==> config.mk <==
export PLATFORM = asap7
export DESIGN_NAME = ha_array_final_adder_flat
export DESIGN_NICKNAME = d
export VERILOG_FILES = /design/src/rtl/ha_array_final_adder_if.sv /design/src/rtl/ha_array_final_adder.sv /design/src/flat_wrapper.sv
export SDC_FILE = /design/constraint.sdc
export NUM_CORES = 1
export LEC_CHECK = 0
export ABC_AREA = 1
export BUFFER_PORTS_ARGS = -buffer_cell BUFx2_ASAP7_75t_R
export CAP_MARGIN = 20
export CORE_UTILIZATION = 25
export CORNER = TC
export DETAILED_ROUTE_END_ITERATION = 6
export PLACE_DENSITY = 0.41
export SYNTH_ARGS = -nofsm -noshare
export SYNTH_HDL_FRONTEND = slang
export SYNTH_SLANG_ARGS = --single-unit
==> constraint.sdc <==
# times in ps, capacitances in fF
create_clock -name clk -period 934 [get_ports clk]
set_input_delay 46.7 -clock clk [delete_from_list [all_inputs] [get_ports clk]]
set_output_delay 46.7 -clock clk [all_outputs]
set_load 1 [all_outputs]
==> src/rtl/ha_array_final_adder_if.sv <==
// rtl/ha_array_final_adder_if.sv - row input and product output handshake bundle for ha_array_final_adder
interface ha_array_final_adder_if #(
    parameter int OUT_W = 16,
    parameter int CNT_W = 16
);
    logic             in_valid;
    logic             in_ready;
    logic [8:0]       ha_array_0_t;
    logic [6:0]       ha_array_0_b;
    logic [8:0]       ha_array_1_t;
    logic [6:0]       ha_array_1_b;
    logic [8:0]       ha_array_2_t;
    logic [6:0]       ha_array_2_b;
    logic [8:0]       ha_array_3_t;
    logic [6:0]       ha_array_3_b;
    logic             out_valid;
    logic             out_ready;
    logic [OUT_W-1:0] product;
    logic             sat;
    logic [CNT_W-1:0] sat_count;

    modport master (
        output in_valid,
        output ha_array_0_t, output ha_array_0_b,
        output ha_array_1_t, output ha_array_1_b,
        output ha_array_2_t, output ha_array_2_b,
        output ha_array_3_t, output ha_array_3_b,
        output out_ready,
        input  in_ready,
        input  out_valid,
        input  product,
        input  sat,
        input  sat_count
    );

    modport slave (
        input  in_valid,
        input  ha_array_0_t, input ha_array_0_b,
        input  ha_array_1_t, input ha_array_1_b,
        input  ha_array_2_t, input ha_array_2_b,
        input  ha_array_3_t, input ha_array_3_b,
        input  out_ready,
        output in_ready,
        output out_valid,
        output product,
        output sat,
        output sat_count
    );
endinterface

==> src/rtl/ha_array_final_adder.sv <==
// rtl/ha_array_final_adder.sv - three-stage reduction of four ha_array rows into the 16-bit product
module ha_array_final_adder #(
    parameter int OUT_W    = 16,
    parameter bit SATURATE = 1'b1,
    parameter int CNT_W    = 16
) (
    input  logic                    clk,
    input  logic                    rst_n,
    ha_array_final_adder_if.slave   bus
);

    // Row views: index j is row j; b bits sit two places above the t bits.
    logic [3:0][8:0] t_in;
    logic [3:0][6:0] b_in;

    assign t_in = {bus.ha_array_3_t, bus.ha_array_2_t, bus.ha_array_1_t, bus.ha_array_0_t};
    assign b_in = {bus.ha_array_3_b, bus.ha_array_2_b, bus.ha_array_1_b, bus.ha_array_0_b};

    // Pipeline state: valid bits are reset, stage 1-2 data is not.
    logic            v1_q, v2_q, v3_q;
    logic            v1_d, v2_d, v3_d;
    logic [3:0][9:0] r_d, r_q;
    logic [12:0]     s01_d, s23_d, s01_q, s23_q;
    logic [OUT_W:0]  p_d;
    logic [OUT_W-1:0] product_d, product_q;
    logic            sat_d, sat_q;
    logic [CNT_W-1:0] sat_count_d, sat_count_q;

    logic ld1, ld2, ld3, out_fire;

    // A stage loads when it is empty or its successor takes its beat this cycle.
    assign out_fire = v3_q && bus.out_ready;
    assign ld3      = v2_q && (!v3_q || bus.out_ready);
    assign ld2      = v1_q && (!v2_q || ld3);
    assign ld1      = bus.in_valid && bus.in_ready;

    assign bus.in_ready  = !v1_q || ld2;
    assign bus.out_valid = v3_q;
    assign bus.product   = product_q;
    assign bus.sat       = sat_q;
    assign bus.sat_count = sat_count_q;

    // Stage 1 row fold: R_j = t_j + 4*b_j, at most 1019.
    always_comb begin
        r_d = '0;
        for (int j = 0; j < 4; j++) begin
            r_d[j] = {1'b0, t_in[j]} + {1'b0, b_in[j], 2'b00};
        end
    end

    // Stage 2/3 pair sums, then final weighted sum with optional clamp.
    always_comb begin
        s01_d     = {3'b000, r_q[0]} + {1'b0, r_q[1], 2'b00};
        s23_d     = {3'b000, r_q[2]} + {1'b0, r_q[3], 2'b00};
        p_d       = {4'b0000, s01_q} + {s23_q, 4'b0000};
        sat_d     = p_d[OUT_W];
        product_d = (SATURATE && sat_d) ? {OUT_W{1'b1}} : p_d[OUT_W-1:0];
    end

    // Next-state for valid bits and the non-wrapping saturation counter.
    always_comb begin
        v1_d        = ld1 ? 1'b1 : (ld2 ? 1'b0 : v1_q);
        v2_d        = ld2 ? 1'b1 : (ld3 ? 1'b0 : v2_q);
        v3_d        = ld3 ? 1'b1 : (bus.out_ready ? 1'b0 : v3_q);
        sat_count_d = sat_count_q;
        if (out_fire && sat_q && !(&sat_count_q)) begin
            sat_count_d = sat_count_q + CNT_W'(1);
        end
    end

    // Control and output registers; reset drops any in-flight beats at once.
    always_ff @(posedge clk or negedge rst_n) begin
        if (!rst_n) begin
            v1_q        <= 1'b0;
            v2_q        <= 1'b0;
            v3_q        <= 1'b0;
            product_q   <= '0;
            sat_q       <= 1'b0;
            sat_count_q <= '0;
        end else begin
            v1_q        <= v1_d;
            v2_q        <= v2_d;
            v3_q        <= v3_d;
            sat_count_q <= sat_count_d;
            if (ld3) begin
                product_q <= product_d;
                sat_q     <= sat_d;
            end
        end
    end

    // Stage 1-2 data only captures on a load, so idle-cycle row garbage never enters.
    always_ff @(posedge clk) begin
        if (ld1) begin
            r_q <= r_d;
        end
        if (ld2) begin
            s01_q <= s01_d;
            s23_q <= s23_d;
        end
    end

endmodule

==> src/flat_wrapper.sv <==
// flat-port wrapper written by rule: the top's interface ports become plain ports
module ha_array_final_adder_flat 
#(
    parameter int OUT_W    = 16,
    parameter bit SATURATE = 1'b1,
    parameter int CNT_W    = 16
)
  (clk, rst_n, bus_in_valid, bus_ha_array_0_t, bus_ha_array_0_b, bus_ha_array_1_t, bus_ha_array_1_b, bus_ha_array_2_t, bus_ha_array_2_b, bus_ha_array_3_t, bus_ha_array_3_b, bus_out_ready, bus_in_ready, bus_out_valid, bus_product, bus_sat, bus_sat_count);
  ha_array_final_adder_if #(.OUT_W(OUT_W), .CNT_W(CNT_W)) bus_i ();
  input  logic clk;
  input  logic rst_n;
  input wire logic [$bits(bus_i.in_valid)-1:0] bus_in_valid;
  input wire logic [$bits(bus_i.ha_array_0_t)-1:0] bus_ha_array_0_t;
  input wire logic [$bits(bus_i.ha_array_0_b)-1:0] bus_ha_array_0_b;
  input wire logic [$bits(bus_i.ha_array_1_t)-1:0] bus_ha_array_1_t;
  input wire logic [$bits(bus_i.ha_array_1_b)-1:0] bus_ha_array_1_b;
  input wire logic [$bits(bus_i.ha_array_2_t)-1:0] bus_ha_array_2_t;
  input wire logic [$bits(bus_i.ha_array_2_b)-1:0] bus_ha_array_2_b;
  input wire logic [$bits(bus_i.ha_array_3_t)-1:0] bus_ha_array_3_t;
  input wire logic [$bits(bus_i.ha_array_3_b)-1:0] bus_ha_array_3_b;
  input wire logic [$bits(bus_i.out_ready)-1:0] bus_out_ready;
  output wire logic [$bits(bus_i.in_ready)-1:0] bus_in_ready;
  output wire logic [$bits(bus_i.out_valid)-1:0] bus_out_valid;
  output wire logic [$bits(bus_i.product)-1:0] bus_product;
  output wire logic [$bits(bus_i.sat)-1:0] bus_sat;
  output wire logic [$bits(bus_i.sat_count)-1:0] bus_sat_count;
  assign bus_i.in_valid = bus_in_valid;
  assign bus_i.ha_array_0_t = bus_ha_array_0_t;
  assign bus_i.ha_array_0_b = bus_ha_array_0_b;
  assign bus_i.ha_array_1_t = bus_ha_array_1_t;
  assign bus_i.ha_array_1_b = bus_ha_array_1_b;
  assign bus_i.ha_array_2_t = bus_ha_array_2_t;
  assign bus_i.ha_array_2_b = bus_ha_array_2_b;
  assign bus_i.ha_array_3_t = bus_ha_array_3_t;
  assign bus_i.ha_array_3_b = bus_ha_array_3_b;
  assign bus_i.out_ready = bus_out_ready;
  assign bus_in_ready = bus_i.in_ready;
  assign bus_out_valid = bus_i.out_valid;
  assign bus_product = bus_i.product;
  assign bus_sat = bus_i.sat;
  assign bus_sat_count = bus_i.sat_count;
  ha_array_final_adder #(.OUT_W(OUT_W), .SATURATE(SATURATE), .CNT_W(CNT_W)) u_core (.clk(clk), .rst_n(rst_n), .bus(bus_i));
endmodule
==> metrics.md, run 1 <==
| Metric | Value |
|---|---|
| Synth cell count leaders | `INVx1, NOR2x1, DFFHQNx1` |
| Std-Cell Rows | `71` |
| Crit end category | `flip-flop` |
| Cell count after synthesis | `742` |
| Core Area | `373 sq um` |
| GRT Total Usage | `4.82%` |
| Post-layout power | `between 700 and 800 uW` |
| Initial Util | `25.5%` |
| Clock latency on the worst-skew pair | `70 ps` |
| Count leader, synth | `INVx1` |
| I/O Pins | `between 100 and 150` |
| Post-Syn Area | `94.9 sq um` |
| Layout Skew | `7.40 ps` |
| N_diodes | `0` |
| Clock power frac | `about an eighth` |
| Final WL | `around 1700 um` |
| RSZ-0062 raised after global routing | `false` |
| I/O Buffers | `102` |
| NumNets Final | `974` |
| Cts hold-fix bufs | `13` |
| Max Buffers Root-to-Sink | `2` |
| GPL Wtd Cong | `a little over 0.5` |
| First-pass GRT wire length | `2900 um` |
| CP arrival | `657 ps` |
| CTS clk-pin slew, worst paths | `34 ps` |
| CTS Root Cell | `BUFx4` |
| DRC viols | `0` |
| Yosys Warn Count | `1` |
| Seq cells post-synth | `102` |
| Synth top area cells | `DFFHQNx1, DFFASRHQNx1, OAI21x1` |
| Die area | `462 sq um` |
| Max-slew violations | `0` |
| R2r startpoint | `u_core.bus.out_valid$_DFFE_PN0P_` |
| Critical Path End | `u_core.r_q[29]$_DFFE_PP_` |
| Cts repair resizes | `0` |
| Setup Fix Bufs, Post-CTS | `0` |
| Vias in the first global route | `5906` |
| Worst vdd ir | `0.00148 V` |
| GRT overflow | `0` |
| Sw Ratio | `40.8%` |
| Final Cycle Share | `~64%` |
| Worst endpoint required time | `989 ps` |
| Count of maximum capacitance violations | `0` |
| Ys async rst share | `35.3%` |
| Combinational power share | `53.3%` |
| R2R setup slack | `between 300 and 400 ps` |
| Final Cell Area | `111 sq um` |
| Worst hold margin | `-1.97 ps` |
| Failing checks | `negative hold slack` |
| Sw power | `between 300 and 400 uW` |
| Clk sinks | `102` |
| Slew HR | `37.5%` |
| Main synth FF type | `DFFHQNx1` |
| Minimum clock period | `602 ps` |
| TNS Setup | `0 ps` |
| Post-DR wirelength/cell | `1.68 um` |
| Initial drt markers | `between 100 and 150` |
| PwrDens | `6670 nW/um^2` |
| Sequential share of power | `35.0%` |
| Fmax | `about 1700 MHz` |
| Hold Fails Final Rpt | `3` |
| CTS Buf Count | `9` |
| Largest net degree at the start of global routing | `40` |
| Register-to-Register Path Depth | `10` |
| Vias per cell | `5.72` |
| Static leakage power | `between 80 and 90 nW` |
| CTS H-tree lvls | `3` |
| Worst-margin pin slew | `~200 ps` |
| Vias | `5942` |
| Count of different cell masters after synthesis | `33` |
| Area leader, netlist | `DFFHQNx1` |
| Crit Path Max Fanout | `39` |
| Share of layout cells above drive strength 1 | `32.3%` |
| Synth top area share | `20.3%` |
| Syn-to-layout area delta | `16.8%` |
| Syn avg cell area | `0.128 sq um` |
| Sequential-to-total area share from yosys stat | `around a third` |
| Die width | `21.5 um` |
| Die height | `21.5 um` |
| Critical Path Start Type | `flip-flop` |
| Hold WC Path Type | `input port to async pin` |
| Crit path from | `u_core.bus.out_valid$_DFFE_PN0P_` |
| Post-Place Cell Area | `107 sq um` |
| Internal power | `between 400 and 500 uW` |
| HPWL after DPL | `approximately 1400 um` |
| CTS tree | `built` |
| Crit Path Class | `flip-flop to flip-flop` |
| R2r endpoint | `u_core.r_q[29]$_DFFE_PP_` |
| Setup violations, final | `0` |
| Drt pass-1 iters | `4` |
| Antenna viol nets, final | `0` |
| Status | `finished with violations` |
[worst max-delay path, cell delays in order (launching register included)]
cell and delay (ps):
DFFASRHQNx1 59, INVx1 16, AO21x1 69, AO21x1 93, NAND2x1 92, NAND2x1 17
BUFx3 51, INVx2 106, OAI21x1 28, BUFx2 28, OAI22x1 11
[flip-flops by register name (all words and copies together), names as in the netlist]
signal	cells
u_core.bus.product	16
u_core.bus.out_valid	1
u_core.v2_q	1
u_core.bus.sat_count	16
u_core.s01_q	13
u_core.v1_q	1
u_core.r_q	40
u_core.s23_q	13
u_core.bus.sat	1
[layout make-up]
type | count | area, sq um
clock inverter | 6 | 1.31
tap | 142 | 4.14
fill | 1847 | 262
inverter | 116 | 5.13
timing repair buffer | 122 | 9.13
tie | 36 | 1.57
clock buffer | 10 | 1.36
multi-input combinational | 504 | 55.3
sequential | 102 | 32.9
[cells by family after synthesis]
family | after synthesis | synth area share (%)
AOI/OAI and AO/OA | 200 | 23.1
xor gates and xnor gates | 51 | 8.62
adders and majority gates | 17 | 3.50
buffers and inverters | 135 | 7.04
DFF | 102 | 34.7
other | 1 | 0.0461
and+or+nand+nor | 236 | 23.1
[metal layers]
layer | wire length [um] | GRT usage (%) | vias up
M2 | 829 | 11.9 | 3151
M3 | 762 | 8.88 | 170
M6 | 0 | 0 | 0
M1 | - | - | 2576
M4 | 95 | 1.55 | 45
M7 | 0 | 0 | -
M5 | 53 | 1.29 | 0
[cells in the final DEF, fill, tap and decap left out, types with 2 or more instances in the layout]
master / count
BUFx2: 118
INVx1: 112
NOR2x1: 78
DFFHQNx1: 66
OAI21x1: 59
AND2x2: 55
AO21x1: 54
AOI21x1: 54
NAND2x1: 53
XOR2x2: 39
DFFASRHQNx1: 36
TIEHIx1: 36
OA21x2: 17
FAx1: 15
AND3x1: 14
OR2x2: 12
XNOR2x2: 12
OR3x1: 12
BUFx4: 9
OAI22x1: 7
NAND3x1: 5
INVx2: 4
OA211x2: 4
INVx6: 3
CKINVDCx8: 3
AO22x1: 2
NOR2x2: 2
NAND3x2: 2
MAJx2: 2
NOR3x1: 2
AOI22x1: 2
BUFx3: 2
[metrics by stage]
stage / utilization [%] / instances / hold WS, ps / setup slack [ps]
after CTS: 29.7 / 1035 / 0.225 / 321
after global placement: 28.6 / 1004 / 51.6 / 344
final: 29.7 / 1038 / -1.97 / 332
after floorplan: - / 777 / 25.5 / 600
after detailed placement: 28.7 / 1006 / 52.9 / 333
after global routing: 29.7 / 1038 / 0.300 / 285
[how the worst min path moves through the flow]
stage                                         start                            endpoint  slack, ps  depth (start not counted)
final                                         rst_n  u_core.bus.product[12]$_DFFE_PN0P_         -2                          1
after global routing            bus_ha_array_1_t[2]            u_core.r_q[12]$_DFFE_PP_        0.3                          4
after CTS                       bus_ha_array_3_t[2]            u_core.r_q[32]$_DFFE_PP_        0.2                          4
after global placement     u_core.r_q[12]$_DFFE_PP_            u_core.r_q[12]$_DFFE_PP_         52                          1
after floorplan                               rst_n    u_core.bus.out_valid$_DFFE_PN0P_         26                          0
after detailed placement  u_core.s01_q[0]$_DFFE_PP_   u_core.bus.product[0]$_DFFE_PN0P_         53                          1
[power groups by stage]
stage / logic [mW] / registers (mW) / clock network (mW)
6_report: 0.394 / 0.259 / 0.0864
5_1_grt: 0.421 / 0.264 / 0.0929
4_1_cts: 0.401 / 0.260 / 0.0895
3_5_place_dp: 0.399 / 0.266 / 0
3_3_place_gp: 0.396 / 0.266 / 0
2_1_floorplan: 0.349 / 0.258 / 0
Power figures use the tool's default switching activity.
==> run 2, diff against run 1 <==
==> constraint.sdc (replaced) <==
# times in ps, capacitances in fF
create_clock -name clk -period 580 [get_ports clk]
set_input_delay 29 -clock clk [delete_from_list [all_inputs] [get_ports clk]]
set_output_delay 29 -clock clk [all_outputs]
set_load 1 [all_outputs]
==> metrics.md, run 2 (synthesized netlist as in run 1, its figures left out) <==
| Metric | Value |
|---|---|
| Max reg flops | `40` |
| Layout Skew | `6.75 ps` |
| Hold Fails Final Rpt | `0` |
| Antenna viol nets, final | `0` |
| Clock power frac | `10.7%` |
| Share of layout cells above drive strength 1 | `34.9%` |
| DRT M2 WL | `between 800 and 900 um` |
| Final core utilization | `30.4%` |
| Setup violations, final | `0` |
| M3 routed WL | `just under 800 um` |
| Worst hold margin | `4.07 ps` |
| CTS Root Cell | `BUFx4` |
| Count of maximum capacitance violations | `0` |
| Std-Cell Rows | `71` |
| Setup Fix Bufs, Post-CTS | `0` |
| Slowest stage delay, CP | `107 ps` |
| Die area | `462 sq um` |
| Worst slack, placed | `132 ps` |
| Commonest non-fill, non-tap cell in the layout | `BUFx2` |
| Initial drt markers | `89` |
| Vias per cell | `between 5 and 6` |
| Static leakage power | `slightly above 80 nW` |
| Largest net degree at the start of global routing | `40` |
| DRC viols | `0` |
| Most frequent cells in the layout | `BUFx2, INVx1, NOR2x1` |
| Die width | `around 21 um` |
| Worst path slowest cell | `INVx2` |
| I/O Buffers | `102` |
| Final Cycle Share | `between 80% and 90%` |
| RSZ-0062 raised after global routing | `false` |
| Die height | `21.5 um` |
| N_diodes | `0` |
| GPL Wtd Cong | `between 0.5 and 0.6` |
| GRT Total Usage | `under 10%` |
| CTS H-tree lvls | `3` |
| Status | `finished clean` |
| Initial Util | `between 20% and 30%` |
| R2r startpoint | `u_core.bus.out_valid$_DFFE_PN0P_` |
| Critical hold path startpoint | `bus_ha_array_2_b[0]` |
| Internal power | `705 uW` |
| Cell Chain, Critical Path | `INVx1, AO21x1, AO21x1, NAND2x1, NAND2x1, BUFx3, INVx2, OAI21x1, BUFx2, OAI22x1, BUFx2` |
| Worst vdd ir | `0.00217 V` |
| Hold WC Path Type | `input port to flip-flop` |
| First-pass GRT wire length | `2890 um` |
| GRT overflow | `0` |
| CTS Buf Count | `9` |
| Sw power | `481 uW` |
| Vias | `6134` |
| Fillers | `approximately 1.8k` |
| Final WL | `1760 um` |
| PwrDens | `between 10000 and 15000 nW/um^2` |
| Syn-to-layout area delta | `19.3%` |
| Cts hold-fix bufs | `50` |
| Vias in the first global route | `5951` |
| Minimum clock period | `between 400 and 500 ps` |
| Max Buffers Root-to-Sink | `2` |
| Routed wl M4 | `95 um` |
| Slew HR | `36.7%` |
| Worst-margin pin slew | `203 ps` |
| Post-DR wirelength/cell | `1.64 um` |
| Biggest register | `u_core.r_q` |
| Crit Path Max Fanout | `39` |
| Crit end category | `flip-flop` |
| Clock latency on the worst-skew pair | `69 ps` |
| Combinational power share | `between 50 and 60%` |
| Cts repair resizes | `0` |
| Clk sinks | `a little over 100` |
| CTS tree | `built` |
| I/O Pins | `between 100 and 150` |
| Final Cell Area | `113 sq um` |
| Max-slew violations | `0` |
| NumNets Final | `1011` |
| Sequential share of power | `around a third` |
| Drt pass-1 iters | `4` |
| Fmax | `2080 MHz` |
| Sw Ratio | `approximately two fifths` |
| Crit Path Class | `flip-flop to flip-flop` |
| Post-Place Cell Area | `between 100 and 150 sq um` |
| CP arrival | `about 540 ps` |
| Smallest setup slack after layout | `~100 ps` |
| Critical Path Start Type | `flip-flop` |
| Worst endpoint required time | `639 ps` |
| CTS clk-pin slew, worst paths | `32 ps` |
| TNS Setup | `0 ps` |
| HPWL after DPL | `1430 um` |
| Core Area | `~370 sq um` |
| Crit path from | `u_core.bus.out_valid$_DFFE_PN0P_` |
-- run 2: cell count changes in the layout (fill, tap and decap cells not counted) --
cell,change
BUFx10,+2
BUFx2,+35
BUFx24,-1
BUFx3,+2
BUFx6f,-1
BUFx8,+1
CKINVDCx5p33,+1
CKINVDCx8,-2
INVx4,+1
INVx5,+2
INVx6,-3
-- run 2: critical path, delay by kind of cell, from the launching register on --
family,cells,cell delay [ps]
DFF,1,59
AOI/OAI and AO/OA,4,93
and+or+nand+nor,2,71
buffers and inverters,5,226
-- run 2: power groups by stage --
stage          clock network, mW  logic (mW)  registers, mW
3_3_place_gp                   0       0.639          0.427
3_5_place_dp                   0       0.644          0.428
2_1_floorplan                  0       0.562          0.415
5_1_grt                    0.137       0.687          0.424
6_report                   0.126       0.644          0.416
4_1_cts                    0.131       0.655          0.418
-- run 2: final cells by class --
type / count / area, sq um / area share, %
multi-input cells: 504 / 55.3 / 48.9
flip-flops and latches: 102 / 32.9 / 29.1
repair buffers: 159 / 11.9 / 10.5
inverters: 116 / 5.13 / 4.53
well taps: 142 / 4.14 / 3.66
tie cells: 36 / 1.57 / 1.39
clock buffers: 11 / 1.30 / 1.15
clock inverters: 5 / 0.933 / 0.825
-- run 2: final timing paths --
check / to / slack [ps] / cells past startpoint
worst max-delay path: u_core.r_q[29]$_DFFE_PP_ / 99 / 11
worst min-delay path: u_core.r_q[22]$_DFFE_PP_ / 4 / 4
worst max register to register: u_core.r_q[29]$_DFFE_PP_ / 99 / 11
worst min register to register: u_core.s23_q[0]$_DFFE_PP_ / 48 / 1
max in group asynchronous: u_core.bus.product[13]$_DFFE_PN0P_ / 492 / 4
min in group asynchronous: u_core.bus.product[14]$_DFFE_PN0P_ / 13 / 3
-- run 2: layer usage --
layer  vias to the layer above  global-route usage (%)  part of all wire [%]
M7                           -                       0                     0
M6                           0                       0                     0
M5                           0                    1.44                   3.1
M4                          47                    1.32                   5.4
M3                         159                    8.99                    44
M2                        3278                    12.0                    48
M1                        2650                       -                     -
-- run 2: metrics by stage --
stage,std cells,power [mW]
2_1_floorplan,777,0.977
3_3_place_gp,1006,1.07
3_5_place_dp,1008,1.07
4_1_cts,1074,1.21
5_1_grt,1075,1.25
6_report,1075,1.19
==> run 3, diff against run 2 <==
==> constraint.sdc (replaced) <==
# times in ps, capacitances in fF
create_clock -name clk -period 450 [get_ports clk]
set_input_delay 22.5 -clock clk [delete_from_list [all_inputs] [get_ports clk]]
set_output_delay 22.5 -clock clk [all_outputs]
set_load 1 [all_outputs]
==> metrics.md, run 3 (synthesized netlist as in run 1, its figures left out) <==
| Metric | Value |
|---|---|
| Crit Path Class | `flip-flop to flip-flop` |
| Max-slew violations | `0` |
| Area of the multi-input gates | `55.3 sq um` |
| Largest net degree at the start of global routing | `31` |
| CTS H-tree lvls | `3` |
| Worst-margin pin slew | `161 ps` |
| Critical Path Start Type | `flip-flop` |
| Worst path slowest cell | `DFFASRHQNx1` |
| GRT Total Usage | `4.98%` |
| Status | `finished clean` |
| CTS Root Cell | `BUFx4` |
| Clock power frac | `9.9%` |
| NumNets Final | `about 1.0k` |
| Crit end category | `flip-flop` |
| Cell Chain, Critical Path | `NOR2x2, NAND3x2, NOR3x2, NAND3x2, NOR2x2, AOI21x1, BUFx3, AOI21x1` |
| CTS Buf Count | `9` |
| Combinational power share | `54.9%` |
| M3 routed WL | `787 um` |
| Clock latency on the worst-skew pair | `68 ps` |
| Fin cells | `1095` |
| Count of maximum capacitance violations | `0` |
| Initial Util | `25.5%` |
| RSZ-0062 raised after global routing | `false` |
| Internal power | `914 uW` |
| Die width | `21.5 um` |
| Final WL | `1770 um` |
| Vias in the first global route | `~6.2k` |
| Core Area | `373 sq um` |
| Routed wl M4 | `approximately 100 um` |
| Worst endpoint required time | `513 ps` |
| Final Cycle Share | `~81%` |
| Slowest stage delay, CP | `roughly 80 ps` |
| CTS tree | `built` |
| R2r startpoint | `u_core.bus.sat_count[1]$_DFFE_PN0P_` |
| Slew HR | `49.7%` |
| Max Buffers Root-to-Sink | `2` |
| Minimum clock period | `363 ps` |
| Crit Path Max Fanout | `16` |
| Crit path from | `u_core.bus.sat_count[1]$_DFFE_PN0P_` |
| Sw power | `610 uW` |
| Sequential share of power | `about a third` |
| PwrDens | `roughly 13000 nW/um^2` |
| Biggest register | `u_core.r_q` |
| Die area | `approximately 460 sq um` |
| Fmax | `between 2000 and 3000 MHz` |
| Drt pass-1 iters | `3` |
| GPL Wtd Cong | `0.537` |
| Sw Ratio | `40.0%` |
| Hold Fails Final Rpt | `0` |
| I/O Pins | `~100` |
| Setup violations, final | `0` |
| Layout Skew | `slightly above 5 ps` |
| Setup Fix Bufs, Post-CTS | `0` |
| Share of layout cells above drive strength 1 | `between 30% and 40%` |
| Reg area | `32.9 sq um` |
| Fillers | `1912` |
| DRC viols | `0` |
| Placed insts | `1010` |
| Clk sinks | `102` |
| Most frequent cells in the layout | `BUFx2, INVx1, NOR2x1` |
| Vias | `6160` |
| GRT overflow | `0` |
| Register-to-Register Path Depth | `8` |
| Std-Cell Rows | `71` |
| CTS clk-pin slew, worst paths | `between 20 and 30 ps` |
| Static leakage power | `84.2 nW` |
| DRT M2 WL | `a little over 800 um` |
| Syn-to-layout area delta | `20.2%` |
| Vias per cell | `5.63` |
| Die height | `between 20 and 25 um` |
| I/O Buffers | `102` |
| N_diodes | `0` |
| CP arrival | `425 ps` |
| First-pass GRT wire length | `2990 um` |
| Max reg flops | `40` |
| Post-layout power | `1.52 mW` |
| Post-DR wirelength/cell | `1.62 um` |
| Hold WC Path Type | `input port to async pin` |
| Worst hold margin | `1.85 ps` |
| Commonest non-fill, non-tap cell in the layout | `BUFx2` |
| HPWL after DPL | `1440 um` |
| TNS Setup | `0 ps` |
| Antenna viol nets, final | `0` |
| Worst vdd ir | `~0.0028 V` |
| Initial drt markers | `62` |
## run 3: critical path: cells and delay by family, from the launching register on
kind                   cells  cell delay [ps]
flip-flops                 1               82
buffers and inverters      1               45
AO/OA/AOI/OAI              2               88
AND/OR/NAND/NOR            5              138
## run 3: final timing paths
| path | to | slack (ps) |
|---|---|---|
| worst max register to register | u_core.bus.sat_count[11]$_DFFE_PN0P_ | 87 |
| max in group asynchronous | u_core.v1_q$_DFFE_PN0P_ | 365 |
| worst max-delay path | u_core.bus.sat_count[11]$_DFFE_PN0P_ | 87 |
| worst min-delay path | u_core.bus.sat_count[15]$_DFFE_PN0P_ | 2 |
| worst min register to register | u_core.bus.product[1]$_DFFE_PN0P_ | 47 |
| min in group clk | u_core.r_q[36]$_DFFE_PP_ | 4 |
## run 3: metrics by stage
| stage | util, % | cell area, sq um | setup WS, ps |
|---|---|---|---|
| floorplan | - | 96.4 | 116 |
| global placement | 28.8 | 107 | 91.1 |
| detailed placement | 28.8 | 107 | 86.1 |
| CTS | 30.6 | 114 | 85.9 |
| global route | 30.6 | 114 | 69.8 |
| finish | 30.6 | 114 | 87.2 |
## run 3: cell type report
class	count	area share (%)
clock inverter	2	0.153
multi-input combinational	504	48.4
inverter	116	4.50
tap	142	3.63
tie	36	1.38
timing repair buffer	179	11.7
sequential	102	28.8
clock buffer	14	1.33
## run 3: layer usage
metal	vias to the layer above	share of wire (%)	track usage, %
M4	51	5.9	1.70
M7	-	0	0
M1	2690	-	-
M5	0	2.9	1.38
M3	160	44	9.26
M6	0	0	0
M2	3259	47	12.1
## run 3: what timing repair did
action                                 4_1_cts  5_1_grt
hold buffers                                68        1
endpoints found under the hold margin       62        1
gates resized for setup                      0        0
## run 3: power groups by stage
stage	registers, mW	clock network (mW)	logic (mW)
after floorplan	0.535	0	0.724
after global placement	0.550	0	0.829
after detailed placement	0.552	0	0.832
after CTS	0.540	0.159	0.852
after global routing	0.547	0.166	0.893
final	0.537	0.151	0.836
